`config.mk`:
```
export PLATFORM = asap7
export DESIGN_NAME = enc_6to3_pending
export DESIGN_NICKNAME = d
export VERILOG_FILES = /design/src/rtl/enc_6to3_pending.sv
export SDC_FILE = /design/constraint.sdc
export NUM_CORES = 1
export LEC_CHECK = 0
export BUFFER_PORTS_ARGS = -buffer_cell BUFx2_ASAP7_75t_R
export CAP_MARGIN = 10
export CORE_MARGIN = 1
export CORE_UTILIZATION = 40
export CORNER = BC
export DETAILED_ROUTE_END_ITERATION = 7
export SETUP_SLACK_MARGIN = 15.0
export SYNTH_ARGS = -nofsm -noshare
export SYNTH_HDL_FRONTEND = slang
export SYNTH_SLANG_ARGS = --single-unit
```
`constraint.sdc`:
```
# times in ps, capacitances in fF
create_clock -name clk -period 270 [get_ports clk]
set_input_delay 27 -clock clk [delete_from_list [all_inputs] [get_ports clk]]
set_output_delay 27 -clock clk [all_outputs]
set_load 5 [all_outputs]
```
`src/rtl/enc_6to3_pending.sv`:
```
// Registered 6-to-3 priority encoder with a pending-request register and a
// valid/ready offer; the FSM state is carried by the valid flag itself.
module enc_6to3_pending #(
    parameter int N = 6,
    parameter int W = 3
) (
    input  logic         clk,
    input  logic         rst,
    input  logic         en,
    input  logic [N-1:0] req,
    input  logic         clr,
    input  logic         ready,
    output logic [W-1:0] y,
    output logic         valid,
    output logic [N-1:0] pend,
    output logic         lost
);

    // state | meaning
    // IDLE  | no offer outstanding, valid=0, y keeps its last code
    // OFFER | y holds a pending index, valid=1, waits for ready
    typedef enum logic {IDLE = 1'b0, OFFER = 1'b1} state_t;

    state_t       state;
    state_t       state_next;
    logic [W-1:0] y_next;
    logic [N-1:0] pend_next;
    logic [N-1:0] pend_reg_next;
    logic         lost_next;

    logic         acc;
    logic [N-1:0] served;
    logic [N-1:0] cap;
    logic         any_next;
    logic         dup;

    function automatic logic [W-1:0] prio(input logic [N-1:0] v);
        logic [W-1:0] p;
        p = '0;
        for (int i = 0; i < N; i++) begin
            if (v[i]) p = W'(i);
        end
        return p;
    endfunction

    function automatic logic [N-1:0] onehot(input logic [W-1:0] code);
        logic [N-1:0] v;
        v = '0;
        for (int i = 0; i < N; i++) begin
            if (W'(i) == code) v[i] = 1'b1;
        end
        return v;
    endfunction

    assign acc       = valid & ready;
    assign served    = acc ? onehot(y) : '0;
    assign cap       = req & {N{en}};
    assign pend_next = (pend & ~served) | cap;
    assign any_next  = |pend_next;
    // A served bit re-requested in the same cycle is a fresh request, not a loss.
    assign dup       = |(cap & pend & ~served);

    always_ff @(posedge clk or posedge rst) begin
        if (rst) begin
            state <= IDLE;
            y     <= '0;
            pend  <= '0;
            lost  <= 1'b0;
        end else begin
            state <= state_next;
            y     <= y_next;
            pend  <= pend_reg_next;
            lost  <= lost_next;
        end
    end

    always_comb begin
        state_next = state;
        if (clr) begin
            state_next = IDLE;
        end else begin
            case (state)
                IDLE:    state_next = any_next ? OFFER : IDLE;
                OFFER:   if (ready) state_next = any_next ? OFFER : IDLE;
                default: state_next = IDLE;
            endcase
        end
    end

    // No preemption: y only reloads when idle or when the current code is taken.
    always_comb begin
        y_next        = y;
        pend_reg_next = pend_next;
        lost_next     = dup;
        if (clr) begin
            y_next        = '0;
            pend_reg_next = '0;
            lost_next     = 1'b0;
        end else if (((state == IDLE) || acc) && any_next) begin
            y_next = prio(pend_next);
        end
    end

    assign valid = (state == OFFER);

endmodule

```
# ---- After elaboration in Yosys (flattened, before gate mapping)
# Index checks and enable logic that the tools add are counted.
dict set report word_totals {
  reg_bits 11
}
dict set report classes {
  eq_ne 5
  bitwise 8
  mux 20
  n_reduce_logical 6
}
# cell count
set ops {}
lappend ops {{bitwise AND 6 bit} 4}
lappend ops {{2-to-1 mux 3 bit} 6}
lappend ops {{2-to-1 mux 6 bit} 2}
lappend ops {{OR reduction 6 bit} 2}
lappend ops {{2-to-1 mux 1 bit} 11}
lappend ops {{== test 2 x 3 -> 1 bit (first input constant)} 2}
lappend ops {{== test 3 bit (first input constant)} 2}
lappend ops {{NOT 6 bit} 1}
lappend ops {{OR 6 bit} 1}
lappend ops {{== test 1 x 3 -> 1 bit (first input constant)} 1}
lappend ops {{zero test 3 bit} 1}
lappend ops {{case mux 1 bit (2 select lines)} 1}
lappend ops {{nonzero test 2 bit} 1}
lappend ops {{bitwise AND 1 bit} 1}
lappend ops {{logical AND 1 bit} 1}
lappend ops {{logical OR 1 bit} 1}
lappend ops {{NOT 1 bit} 1}

# ---- Longest topological paths before layout
# Gate-level depths: netlist of the first run.
dict set report logic_depth {
  word_depth 13
  ltp_mapped 7
  ltp_nobuf 6
}

# ---- Worst setup path after synthesis of the first run
# Ideal clock, no wire load.
dict set report synth_path {
  path_kind {register to register}
  from {register y[2]}
  to {register y[1]}
  stages_incl_launch_ff 7
  setup_ps 14.8
  path_slack_ps 57.2
  n_path_buf 0
  t_arrival_ps 197.9
  period_less_slack_ps 212.8
  cell_sequence {DFFASRHQNx1 INVx2 OR5x1 AOI22x1 AND5x2 OR2x2 AO32x2}
}
dict set report synth_between {
  elab_chain_len 12
  elab_cells_between_ends 25
  cone_classes {eq/ne (5); mux (13); bitwise (3); reduce/logical (4)}
}
# element line_no
set synth_rtl {}
lappend synth_rtl {{start, declared} 13} ;# output logic [W-1:0] y,
lappend synth_rtl {{start signal, assigned} 71} ;# y <= y_next;
lappend synth_rtl {{== test 2 x 3 -> 1 bit} 50} ;# if (W'(i) == code) v[i] = 1'b1;
lappend synth_rtl {{2-to-1 mux 1 bit} 50}
lappend synth_rtl {{2-to-1 mux 6 bit *} 56} ;# assign served = acc ? onehot(y) : '0;
lappend synth_rtl {{NOT 6 bit *} 58} ;# assign pend_next = (pend & ~served) | cap;
lappend synth_rtl {{bitwise AND 6 bit *} 58}
lappend synth_rtl {{OR 6 bit *} 58}
lappend synth_rtl {{2-to-1 mux 3 bit (4 in series)} 41} ;# if (v[i]) p = W'(i);
lappend synth_rtl {{2-to-1 mux 3 bit} 99} ;# end else if (((state == IDLE) || acc) && any_next) begin
lappend synth_rtl {{2-to-1 mux 3 bit} 95} ;# if (clr) begin
# Every way passes the cells marked *; elsewhere a longest branch is shown, timed or not. The select of a mux whose other input is x is not followed.
# A chain may end at the register's enable or synchronous reset.

# ---- Worst setup path after layout of the first run
dict set report layout_path {
  from {register state (netlist: valid)}
  to {register y[1]}
}
dict set report layout_between {
  elab_chain_len 11
  elab_cells_between_ends 16
  cone_classes {mux (7); bitwise (5); reduce/logical (4)}
}
# element line_no
set layout_rtl {}
lappend layout_rtl {{start, declared} 24} ;# state_t state;
lappend layout_rtl {{start signal, assigned} 70} ;# state <= state_next;
lappend layout_rtl {{bitwise AND 1 bit} 55} ;# assign acc = valid & ready;
lappend layout_rtl {{2-to-1 mux 6 bit} 56}
lappend layout_rtl {{NOT 6 bit} 58}
lappend layout_rtl {{bitwise AND 6 bit} 58}
lappend layout_rtl {{OR 6 bit} 58}
lappend layout_rtl {{2-to-1 mux 3 bit (4 in series)} 41}
lappend layout_rtl {{2-to-1 mux 3 bit} 99}
lappend layout_rtl {{2-to-1 mux 3 bit} 95}
# Parallel ways exist; a longest one is shown, timed or not. The select of a mux whose other input is x is not followed.

==> results.ini, run 1 <==
[floorplanning]
initial_utilization = 0.413
die_x_um = 7.24
die_height_um = 7.24
fp.dieArea_um2 = 52.4
fp.coreArea_um2 = 26.6
io_pins = 22
row_count = 19

[setup_path]
timing.rr.start = valid
path_cells = INVx4, AND5x2, OA21x2, AND5x2, OR2x2, AO32x2
slowest_delay_ps = 61
path_buf_inv = 1
setup.worst_path.start = valid
critical_path_class = reg -> reg
reg2regPathDepth = 6
crit_family = simple AND/OR/NAND/NOR gates
crit_slowest_cell = DFFASRHQNx1
rr_endpoint = y[1]
crit_required_ps = 289
arrival_ps = 234
ff2ff_setup_slack_ps = 54
worst-path-stages = 6
cp-end-kind = flop
path_common_cell = AND5x2
start_kind = flop
crit_fanout = 6
critPathCapture = y[1]

[power_and_ir_drop]
vdd_ir_drop_max_mv = 4.06
switching_share = 0.400
clock_power_share = 0.264
seq_power_share = 0.356
p_comb_frac = 0.381
leakage_nw = 6.31
netSwitchingPower_w = 0.0000630
intPower_w = 0.0000946
powerDensity_nw_per_um2 = 11100

[yosys]
yosys.area_share.simple = 0.276
synth_cell_types = 27
ys.flop_type = DFFASRHQNx1
synth_area_per_cell_um2 = 0.139
synth_comb_area_leader = simple AND/OR/NAND/NOR gates
synthArstFlopShare = 1.00
synth_seq_area_share = 0.380
synth_area_um2 = 11.0
synth_warnings = 1
synth_seq_cells = 11
synthXorXnorAreaFrac = 0
synth_compound_area_frac = 0.259
synth_cells = 79
synthAdderAreaFrac = 0

[sta]
drv_slew = 0
finClkSkew_ps = 1.92
tightest_slew_ps = 74.8
period_needed_ps = 216
fin_setup_tns_ps = 0
fin_crit_sh = 0.799
fin_ws_ps = 54.2
rsz0062_at_grt = false
max_slew_margin = 0.766
fmax_mhz = 4630
hold_violations = 0
finalSetupViolCount = 0

[clocking]
cts.repair.resized = 0
clockRootBuffer = BUFx2
htreeDepth = 1
cts_tree = built
ctsHoldBuffers = 0
cts_buffers = 3
cts_max_path_buffers = 2
cts_setup_buffers = 0
cts.sinks = 11
clk_latency_ps = 30
path_clk_slew_ps = 17

[drt]
drt_pass1_iterations = 3
drt_wl_total_um = 235
drc_errors = 0
drt_iter0_drc = 34
wl_per_cell_um = 1.56
drtAntennaViolNets = 0
dr_wl_m3_um = 113
via_count = 888
avgViaCountPerCell = 5.88
wl_m2_um = 83
m4_length_um = 24

[flow_run]
maxCapViolCount = 0

[final_layout]
fin_nets = 125
n_fill_cell = 163
num_antenna_cells = 0
seq_area_um2 = 4.17
multi_input_area_um2 = 5.88
stdcell_count = 151
syn_to_final_growth_pct = 29.3
drive_above_1_share = 0.451
finalInstanceArea_um2 = 14.2

[place]
hpwlAfterDp_um = 190
dpl_worst_slack_ps = 56.0
io_buffers = 21
place_area_um2 = 13.9
dp.cells = 147
routabilityCongestion = 0.487

[min_path]
min-delay-start = clr
hold_class = in -> reg
hold_path_depth = 2

[global_routing]
track_usage = 0.0619
grt_max_degree = 12
grt_pass1_wl_um = 391
gr-total-overflow = 0
grt_pass1_vias = 884

[status]
outcome = finished clean

-- metal layers --
| layer | vias to the layer above | share of wire | GRT usage |
|---|---|---|---|
| M6 | 0 | 0 | 0 |
| M5 | 0 | 0.060 | 0.0307 |
| M2 | 482 | 0.35 | 0.128 |
| M7 | - | 0 | 0 |
| M4 | 16 | 0.10 | 0.0252 |
| M1 | 334 | - | - |
| M3 | 56 | 0.48 | 0.121 |
-- synth_stat cells (3+ instances only) --
cell	count	share of area
DFFASRHQNx1	11	0.38
INVx1	11	0.044
AND2x2	6	0.048
NOR2x1	5	0.040
OA21x2	5	0.046
AOI21x1	4	0.042
AO21x1	3	0.024
INVx2	3	0.016
NAND2x1	3	0.024
OA211x2	3	0.032
OAI21x1	3	0.032
OR5x1	3	0.032
-- worst reg2reg max path, stage delays in order, from the launching register on --
cell and delay [ps]:
DFFASRHQNx1 61, INVx4 13, AND5x2 32, OA21x2 23, AND5x2 35, OR2x2 19, AO32x2 21
-- worst min-delay path by stage --
stage | endpoint | slack, ps
after global placement | valid | 42
final | valid | 7
after detailed placement | valid | 42
after global routing | valid | 7
after CTS | valid | 8
after floorplan | valid | 21
-- power groups by stage --
stage               Clock [W]  Sequential, W  Combinational [W]
global route        0.0000444      0.0000566          0.0000627
floorplan                   0      0.0000564          0.0000462
global placement            0      0.0000572          0.0000601
detailed placement          0      0.0000573          0.0000600
finish              0.0000415      0.0000561          0.0000600
CTS                 0.0000421      0.0000561          0.0000602
-- stage by stage --
step | utilization | hold WS, ps | total power (W)
after floorplan | - | 21.0 | 0.000103
after global placement | 0.523 | 42.0 | 0.000117
after detailed placement | 0.523 | 41.9 | 0.000117
after CTS | 0.534 | 8.02 | 0.000158
after global routing | 0.534 | 6.89 | 0.000164
final | 0.534 | 7.36 | 0.000158
-- state kept, by name, indices dropped and copies added, names as in the netlist --
signal and count:
y 3, valid 1, lost 1, pend 6
-- cell type report --
class / count / share of cell area
Multi-Input combinational cell: 51 / 0.414
Sequential cell: 11 / 0.294
Timing Repair Buffer: 21 / 0.108
Tap cell: 38 / 0.0780
Inverter: 15 / 0.0524
Tie cell: 11 / 0.0339
Clock buffer: 4 / 0.0205
-- cells by family after synthesis --
kind of cell	Yosys count
other	1
AO/OA/AOI/OAI	24
flip-flops	11
buffers and inverters	16
AND/OR/NAND/NOR	27
-- layout by cell type, fill, tap and decap left out, drive strengths merged --
| cell | Yosys | final |
|---|---|---|
| OR2 | 2 | 2 |
| AO22 | 1 | 1 |
| OR3 | 1 | 1 |
| AND5 | 2 | 2 |
| NAND2 | 3 | 3 |
| AOI21 | 4 | 4 |
| AO32 | 1 | 1 |
| OA211 | 3 | 3 |
| OR5 | 3 | 3 |
| DFFASRHQN | 11 | 11 |
| TIEHI | 1 | 11 |
| AND3 | 2 | 2 |
| AOI22 | 1 | 1 |
| NOR2 | 5 | 5 |
| AND4 | 1 | 1 |
| NOR3 | 1 | 1 |
| AO21 | 3 | 3 |
| AO221 | 2 | 2 |
| BUF | 1 | 25 |
| AND2 | 7 | 7 |
| AOI221 | 1 | 1 |
| OAI21 | 3 | 3 |
| INV | 15 | 15 |
| OA21 | 5 | 5 |
(Power assumes the default switching activity.)
==> inputs of run 2 (changes only) <==
--- a/config.mk
+++ b/config.mk
@@ -11,6 +11,7 @@
 export CORE_UTILIZATION = 40
 export CORNER = BC
 export DETAILED_ROUTE_END_ITERATION = 7
+export PLACE_DENSITY = 0.66
 export SETUP_SLACK_MARGIN = 15.0
 export SYNTH_ARGS = -nofsm -noshare
 export SYNTH_HDL_FRONTEND = slang
==> constraint.sdc (replaced) <==
# times in ps, capacitances in fF
create_clock -name clk -period 190 [get_ports clk]
set_input_delay 19 -clock clk [delete_from_list [all_inputs] [get_ports clk]]
set_output_delay 19 -clock clk [all_outputs]
set_load 5 [all_outputs]
==> run 2 against run 1 <==
Effect of this change: the run now ends with negative setup slack unresolved; sequential cell count did not move; worst setup slack got worse by 68 ps; clock-buffer cell count did not move; non-clock buffer count rose by 23.
==> results.ini, run 2 (synthesis gave the netlist of run 1 again) <==
[status]
outcome = finished, violations left
violations = negative setup slack

[clocking]
htreeDepth = 1  ; unchanged
clockRootBuffer = BUFx2
ctsHoldBuffers = 0  ; unchanged
cts_buffers = 3  ; unchanged
cts_tree = built
cts.sinks = 11  ; unchanged
cts_max_path_buffers = 2  ; unchanged
path_clk_slew_ps = 15  ; about the same
clk_latency_ps = 30  ; about the same

[sta]
fin_setup_tns_ps = -55.5  ; -55.5 ps
finalSetupViolCount = 5  ; +5
fmax_mhz = 4920  ; +6.1%
rsz0062_at_grt = true
drv_slew = 0  ; unchanged
fin_ws_ps = -13.3  ; -67.5 ps
period_needed_ps = 203  ; -12.5 ps
tightest_slew_ps = 67.3  ; -7.48 ps
hold_violations = 0  ; unchanged
fin_crit_sh = 1.07  ; +0.271
max_slew_margin = 0.790  ; +0.0234
holdWs_ps = 1.04  ; -6.32 ps
finClkSkew_ps = 1.97  ; +0.0571 ps

[setup_path]
start_kind = flop
critical_path_class = reg -> reg
crit_slowest_cell = DFFASRHQNx1
crit_fanout = 5  ; -1
ff2ff_setup_slack_ps = -13  ; -68 ps
cp-end-kind = flop
reg2regPathDepth = 6  ; unchanged
slowest_delay_ps = 54  ; -7 ps
arrival_ps = 221  ; -14 ps
crit_required_ps = 208  ; -81 ps
path_cells = BUFx3, AND5x2, OA21x2, AND5x2, OR2x2, AO32x2
path_common_cell = AND5x2

[power_and_ir_drop]
leakage_nw = 8.64  ; +37%
seq_power_share = 0.310  ; -0.046
vdd_ir_drop_max_mv = 6.17  ; +52%
clock_power_share = 0.236  ; -0.028
powerDensity_nw_per_um2 = 15000  ; +35%
p_comb_frac = 0.454  ; +0.073
netSwitchingPower_w = 0.0000941  ; +49%
switching_share = 0.381  ; -0.0191
intPower_w = 0.000153  ; +62%

[floorplanning]
fp.coreArea_um2 = 26.6  ; unchanged
io_pins = 22  ; unchanged
die_x_um = 7.24  ; unchanged
fp.dieArea_um2 = 52.4  ; unchanged
die_height_um = 7.24  ; unchanged
initial_utilization = 0.413  ; unchanged
row_count = 19  ; unchanged

[drt]
wl_per_cell_um = 1.47  ; -5.8%
drtAntennaViolNets = 0  ; unchanged
drt_wl_total_um = 255  ; +8.5%
avgViaCountPerCell = 5.50  ; -6.5%
wl_m2_um = 87  ; +4.8%
drt_pass1_iterations = 2  ; -1
via_count = 957  ; +7.8%
m4_length_um = 22  ; -8.3%
drt_iter0_drc = 31  ; -8.8%
dr_wl_m3_um = 136  ; +20%
drc_errors = 0  ; unchanged

[global_routing]
grt_pass1_vias = 962  ; +8.8%
grt_max_degree = 12  ; unchanged
gr-total-overflow = 0  ; unchanged
track_usage = 0.0630  ; +0.00114
grt_pass1_wl_um = 410  ; +4.9%

[final_layout]
final_cell_mix = BUFx2, BUFx3, INVx1, DFFASRHQNx1, TIEHIx1
finalInstanceArea_um2 = 16.4  ; +16%
num_antenna_cells = 0  ; unchanged
syn_to_final_growth_pct = 49.8
fin_util = 0.618  ; +0.0844
largest_reg_flops = 6  ; unchanged
reg_top3 = pend (6), y (3)
fin_nets = 148  ; +18%
drive_above_1_share = 0.544  ; +0.0928
largest-register = pend
layout_commonest_cell = BUFx2

[place]
place_area_um2 = 15.6  ; +12%
io_buffers = 21  ; unchanged
routabilityCongestion = 0.476  ; -2.2%
hpwlAfterDp_um = 203  ; +6.7%

[min_path]
hold_path_depth = 2  ; unchanged
hold_class = in -> reg

[flow_run]
maxCapViolCount = 0  ; unchanged

## run 2: worst paths after layout
path / from / end
setup / recovery: y[0] / y[1]
hold / removal: clr / valid
setup reg to reg: y[0] / y[1]
hold reg to reg: pend[2] / lost
max in group asynchronous: rst / y[2]
min in group asynchronous: rst / lost
## run 2: power by group through the flow
stage | combinational [W] | clock [W] | sequential [W]
2_1_floorplan | 0.0000656 | 0 | 0.0000802
3_3_place_gp | 0.000106 | 0 | 0.0000783
3_5_place_dp | 0.000107 | 0 | 0.0000784
4_1_cts | 0.000111 | 0.0000587 | 0.0000764
5_1_grt | 0.000117 | 0.0000618 | 0.0000768
6_report | 0.000112 | 0.0000583 | 0.0000765
## run 2: worst max-delay path, delay by kind of cell (launching register included)
kind	cells	cell delay, ps
compound gates	2	39
simple gates	3	76
flops	1	54
buf+inv	1	20
## run 2: cell type report
class / instances / area [um^2]
flip-flops and latches: 11 / 4.17
repair buffers: 44 / 3.78
multi-input cells: 51 / 5.88
tie cells: 11 / 0.481
clock buffers: 4 / 0.292
fillers: 151 / 10.1
inverters: 15 / 0.744
well taps: 38 / 1.11
## run 2: metrics by stage
| stage | cells | worst slack, ps | power [W] |
|---|---|---|---|
| final | 174 | -13.3 | 0.000247 |
| after global routing | 174 | -16.5 | 0.000255 |
| after CTS | 172 | -10.6 | 0.000246 |
| after detailed placement | 166 | -18.1 | 0.000185 |
| after global placement | 166 | -15.6 | 0.000185 |
| after floorplan | 89 | -22.6 | 0.000146 |
## run 2: what timing repair did
action | in CTS | in global routing
cloned | 0 | 0
hold endpoints to repair | 0 | 0
endpoints found under the setup margin | 5 | 5
setup buffers | 2 | 2
pin swaps | 3 | 1
resized for setup | 1 | 0
## run 2: layer usage
| metal | part of all wire | up-vias | global-route usage |
|---|---|---|---|
| M4 | 0.086 | 12 | 0.0244 |
| M7 | 0 | - | 0 |
| M2 | 0.34 | 513 | 0.123 |
| M5 | 0.031 | 0 | 0.0191 |
| M1 | - | 380 | - |
| M3 | 0.53 | 52 | 0.140 |
| M6 | 0 | 0 | 0 |
==> inputs of run 3 (changes only) <==
--- a/config.mk
+++ b/config.mk
@@ -8,10 +8,10 @@
 export BUFFER_PORTS_ARGS = -buffer_cell BUFx2_ASAP7_75t_R
 export CAP_MARGIN = 10
 export CORE_MARGIN = 1
-export CORE_UTILIZATION = 40
+export CORE_UTILIZATION = 52
 export CORNER = BC
 export DETAILED_ROUTE_END_ITERATION = 7
-export PLACE_DENSITY = 0.66
+export PLACE_DENSITY = 0.79
 export SETUP_SLACK_MARGIN = 15.0
 export SYNTH_ARGS = -nofsm -noshare
 export SYNTH_HDL_FRONTEND = slang
==> constraint.sdc (replaced) <==
# times in ps, capacitances in fF
create_clock -name clk -period 220 [get_ports clk]
set_input_delay 22 -clock clk [delete_from_list [all_inputs] [get_ports clk]]
set_output_delay 22 -clock clk [all_outputs]
set_load 5 [all_outputs]
==> run 3 against run 2 <==
Effect of this change: sequential power shrank 12%; the flow now finishes without violations; clock power shrank 12%; sequential share of layout area grew 2.7 points; cell count shrank 11%; critical path type unchanged; combinational power shrank 24%; hold slack gained 1.8 ps.
==> results.ini, run 3 (synthesis gave the netlist of run 1 again) <==
[min_path]
min-delay-start = clr
hold_path_depth = 2  ; unchanged
whs_endpoint = valid
hold_class = in -> reg

[setup_path]
path_cells = BUFx3, AND5x2, OA21x2, AND5x2, OR2x2, AO32x2
reg2regPathDepth = 6  ; unchanged
ff2ff_setup_slack_ps = 16  ; +30 ps
crit_family = simple AND/OR/NAND/NOR gates
path_common_cell = AND5x2
timing.rr.start = y[0]
cp-end-kind = flop
crit_required_ps = 239  ; +31 ps
slowest_delay_ps = 55  ; about the same
critical_path_class = reg -> reg
arrival_ps = 222  ; about the same
start_kind = flop
rr_endpoint = y[1]
crit_fanout = 5  ; unchanged
crit_slowest_cell = DFFASRHQNx1
path_buf_inv = 1  ; unchanged

[flow_run]
maxCapViolCount = 0  ; unchanged

[power_and_ir_drop]
clock_power_share = 0.252  ; +0.016
intPower_w = 0.000123  ; -20%
powerDensity_nw_per_um2 = 13700  ; -8.8%
switching_share = 0.396  ; +0.0152
vdd_ir_drop_max_mv = 5.06  ; -18%
p_comb_frac = 0.419  ; -0.035
netSwitchingPower_w = 0.0000807  ; -14%
leakage_nw = 7.16  ; -17%
seq_power_share = 0.330  ; +0.020

[drt]
drtAntennaViolNets = 0  ; unchanged
drc_errors = 0  ; unchanged
avgViaCountPerCell = 6.30  ; +15%
via_count = 970  ; +1.4%
drt_iter0_drc = 17  ; -45%
drt_wl_total_um = 251  ; -1.6%
wl_per_cell_um = 1.63  ; +11%
drt_pass1_iterations = 2  ; unchanged

[sta]
fmax_mhz = 4910  ; -0.22%
hold_violations = 0  ; unchanged
finalSetupViolCount = 0  ; -5
max_slew_margin = 0.788  ; -0.00174
period_needed_ps = 204  ; +0.448 ps
finClkSkew_ps = 1.58  ; -0.398 ps
rsz0062_at_grt = true
drv_slew = 0  ; unchanged
fin_crit_sh = 0.926  ; -0.144
fin_setup_tns_ps = 0  ; +55.5 ps
tightest_slew_ps = 67.9  ; +0.555 ps

[global_routing]
grt_max_degree = 12  ; unchanged
track_usage = 0.0752  ; +0.0122
grt_pass1_wl_um = 396  ; -3.4%
gr-total-overflow = 0  ; unchanged
grt_pass1_vias = 904  ; -6.0%

[place]
routabilityCongestion = 0.490  ; +2.9%
io_buffers = 21  ; unchanged
hpwlAfterDp_um = 185  ; -8.8%

[floorplanning]
fp.dieArea_um2 = 43.5  ; -17%
initial_utilization = 0.560  ; +0.147
row_count = 16  ; -3
die_x_um = 6.59  ; -8.9%
fp.coreArea_um2 = 19.6  ; -26%
die_height_um = 6.59  ; -8.9%
io_pins = 22  ; unchanged

[final_layout]
largest-register = pend
largest_reg_flops = 6  ; unchanged
n_fill_cell = 102  ; -32%
fin_nets = 134  ; -9.5%
layout_commonest_cell = BUFx2
fin_util = 0.759  ; +0.141
syn_to_final_growth_pct = 35.5
drive_above_1_share = 0.492  ; -0.0523
num_antenna_cells = 0  ; unchanged
reg_top3 = pend (6), y (3)
final_cell_mix = BUFx2, INVx1, DFFASRHQNx1, TIEHIx1, BUFx3

[clocking]
clockRootBuffer = BUFx2
path_clk_slew_ps = 16  ; about the same
cts_tree = built
clk_latency_ps = 30  ; about the same
cts.sinks = 11  ; unchanged
ctsHoldBuffers = 0  ; unchanged
htreeDepth = 1  ; unchanged
cts_buffers = 3  ; unchanged
cts.repair.resized = 0  ; -1
cts_max_path_buffers = 2  ; unchanged

[status]
outcome = finished clean

## run 3: cell count changes in the layout (fill, tap and decap cells not counted)
cell	previous run	this run
BUFx6f	4	1
BUFx3	19	8
## run 3: area by class of cell
type	instances	area (um^2)	area share
sequential	11	4.17	0.280
clock buffer	4	0.292	0.0196
tie	11	0.481	0.0324
inverter	15	0.744	0.0500
tap	32	0.933	0.0627
multi-input combinational	51	5.88	0.395
timing repair buffer	30	2.38	0.160
## run 3: how the worst max path moves through the flow
| stage | startpoint | endpoint | slack [ps] | cells past startpoint |
|---|---|---|---|---|
| 2_1_floorplan | y[2] | y[1] | 7 | 6 |
| 5_1_grt | y[0] | y[1] | 14 | 6 |
| 3_3_place_gp | y[0] | y[1] | 15 | 6 |
| 4_1_cts | y[2] | y[1] | 16 | 6 |
| 6_report | y[0] | y[1] | 16 | 6 |
| 3_5_place_dp | valid | y[1] | 12 | 6 |
## run 3: what timing repair did
item / 4_1_cts / 5_1_grt
setup buffers: 5 / 2
pin swaps: 2 / 7
cloned: 0 / 0
setup endpoints to repair: 3 / 3
hold endpoints to repair: 0 / 0
## run 3: power by group through the flow
stage,logic [W],clock network [W],registers (W)
floorplan,0.0000567,0,0.0000692
global route,0.0000880,0.0000550,0.0000674
CTS,0.0000834,0.0000505,0.0000670
detailed placement,0.0000768,0,0.0000692
finish,0.0000853,0.0000513,0.0000671
global placement,0.0000765,0,0.0000691
## run 3: stage by stage
stage                     worst slack, ps  instances  cell area [um^2]  power, W  hold slack [ps]
final                                16.3        154              14.9  0.000204             2.85
after detailed placement             12.5        143              13.9  0.000146             36.8
after global placement               15.2        143              13.9  0.000146             37.0
after global routing                 14.4        154              14.9  0.000210             1.98
after floorplan                      7.28         89              11.4  0.000126             16.0
after CTS                            16.1        152              14.7  0.000201             3.19
## run 3: metal layers
metal	wire length, um	global-route usage	vias to the layer above
M5	12	0.0365	0
M3	121	0.153	95
M1	-	-	352
M4	33	0.0287	15
M6	0	0	0
M2	84	0.150	508
M7	0	0	-
## run 3: worst reg2reg max path: stages (launching register included)
cell,delay (ps)
DFFASRHQNx1,55
BUFx3,20
AND5x2,29
OA21x2,18
AND5x2,31
OR2x2,19
AO32x2,21
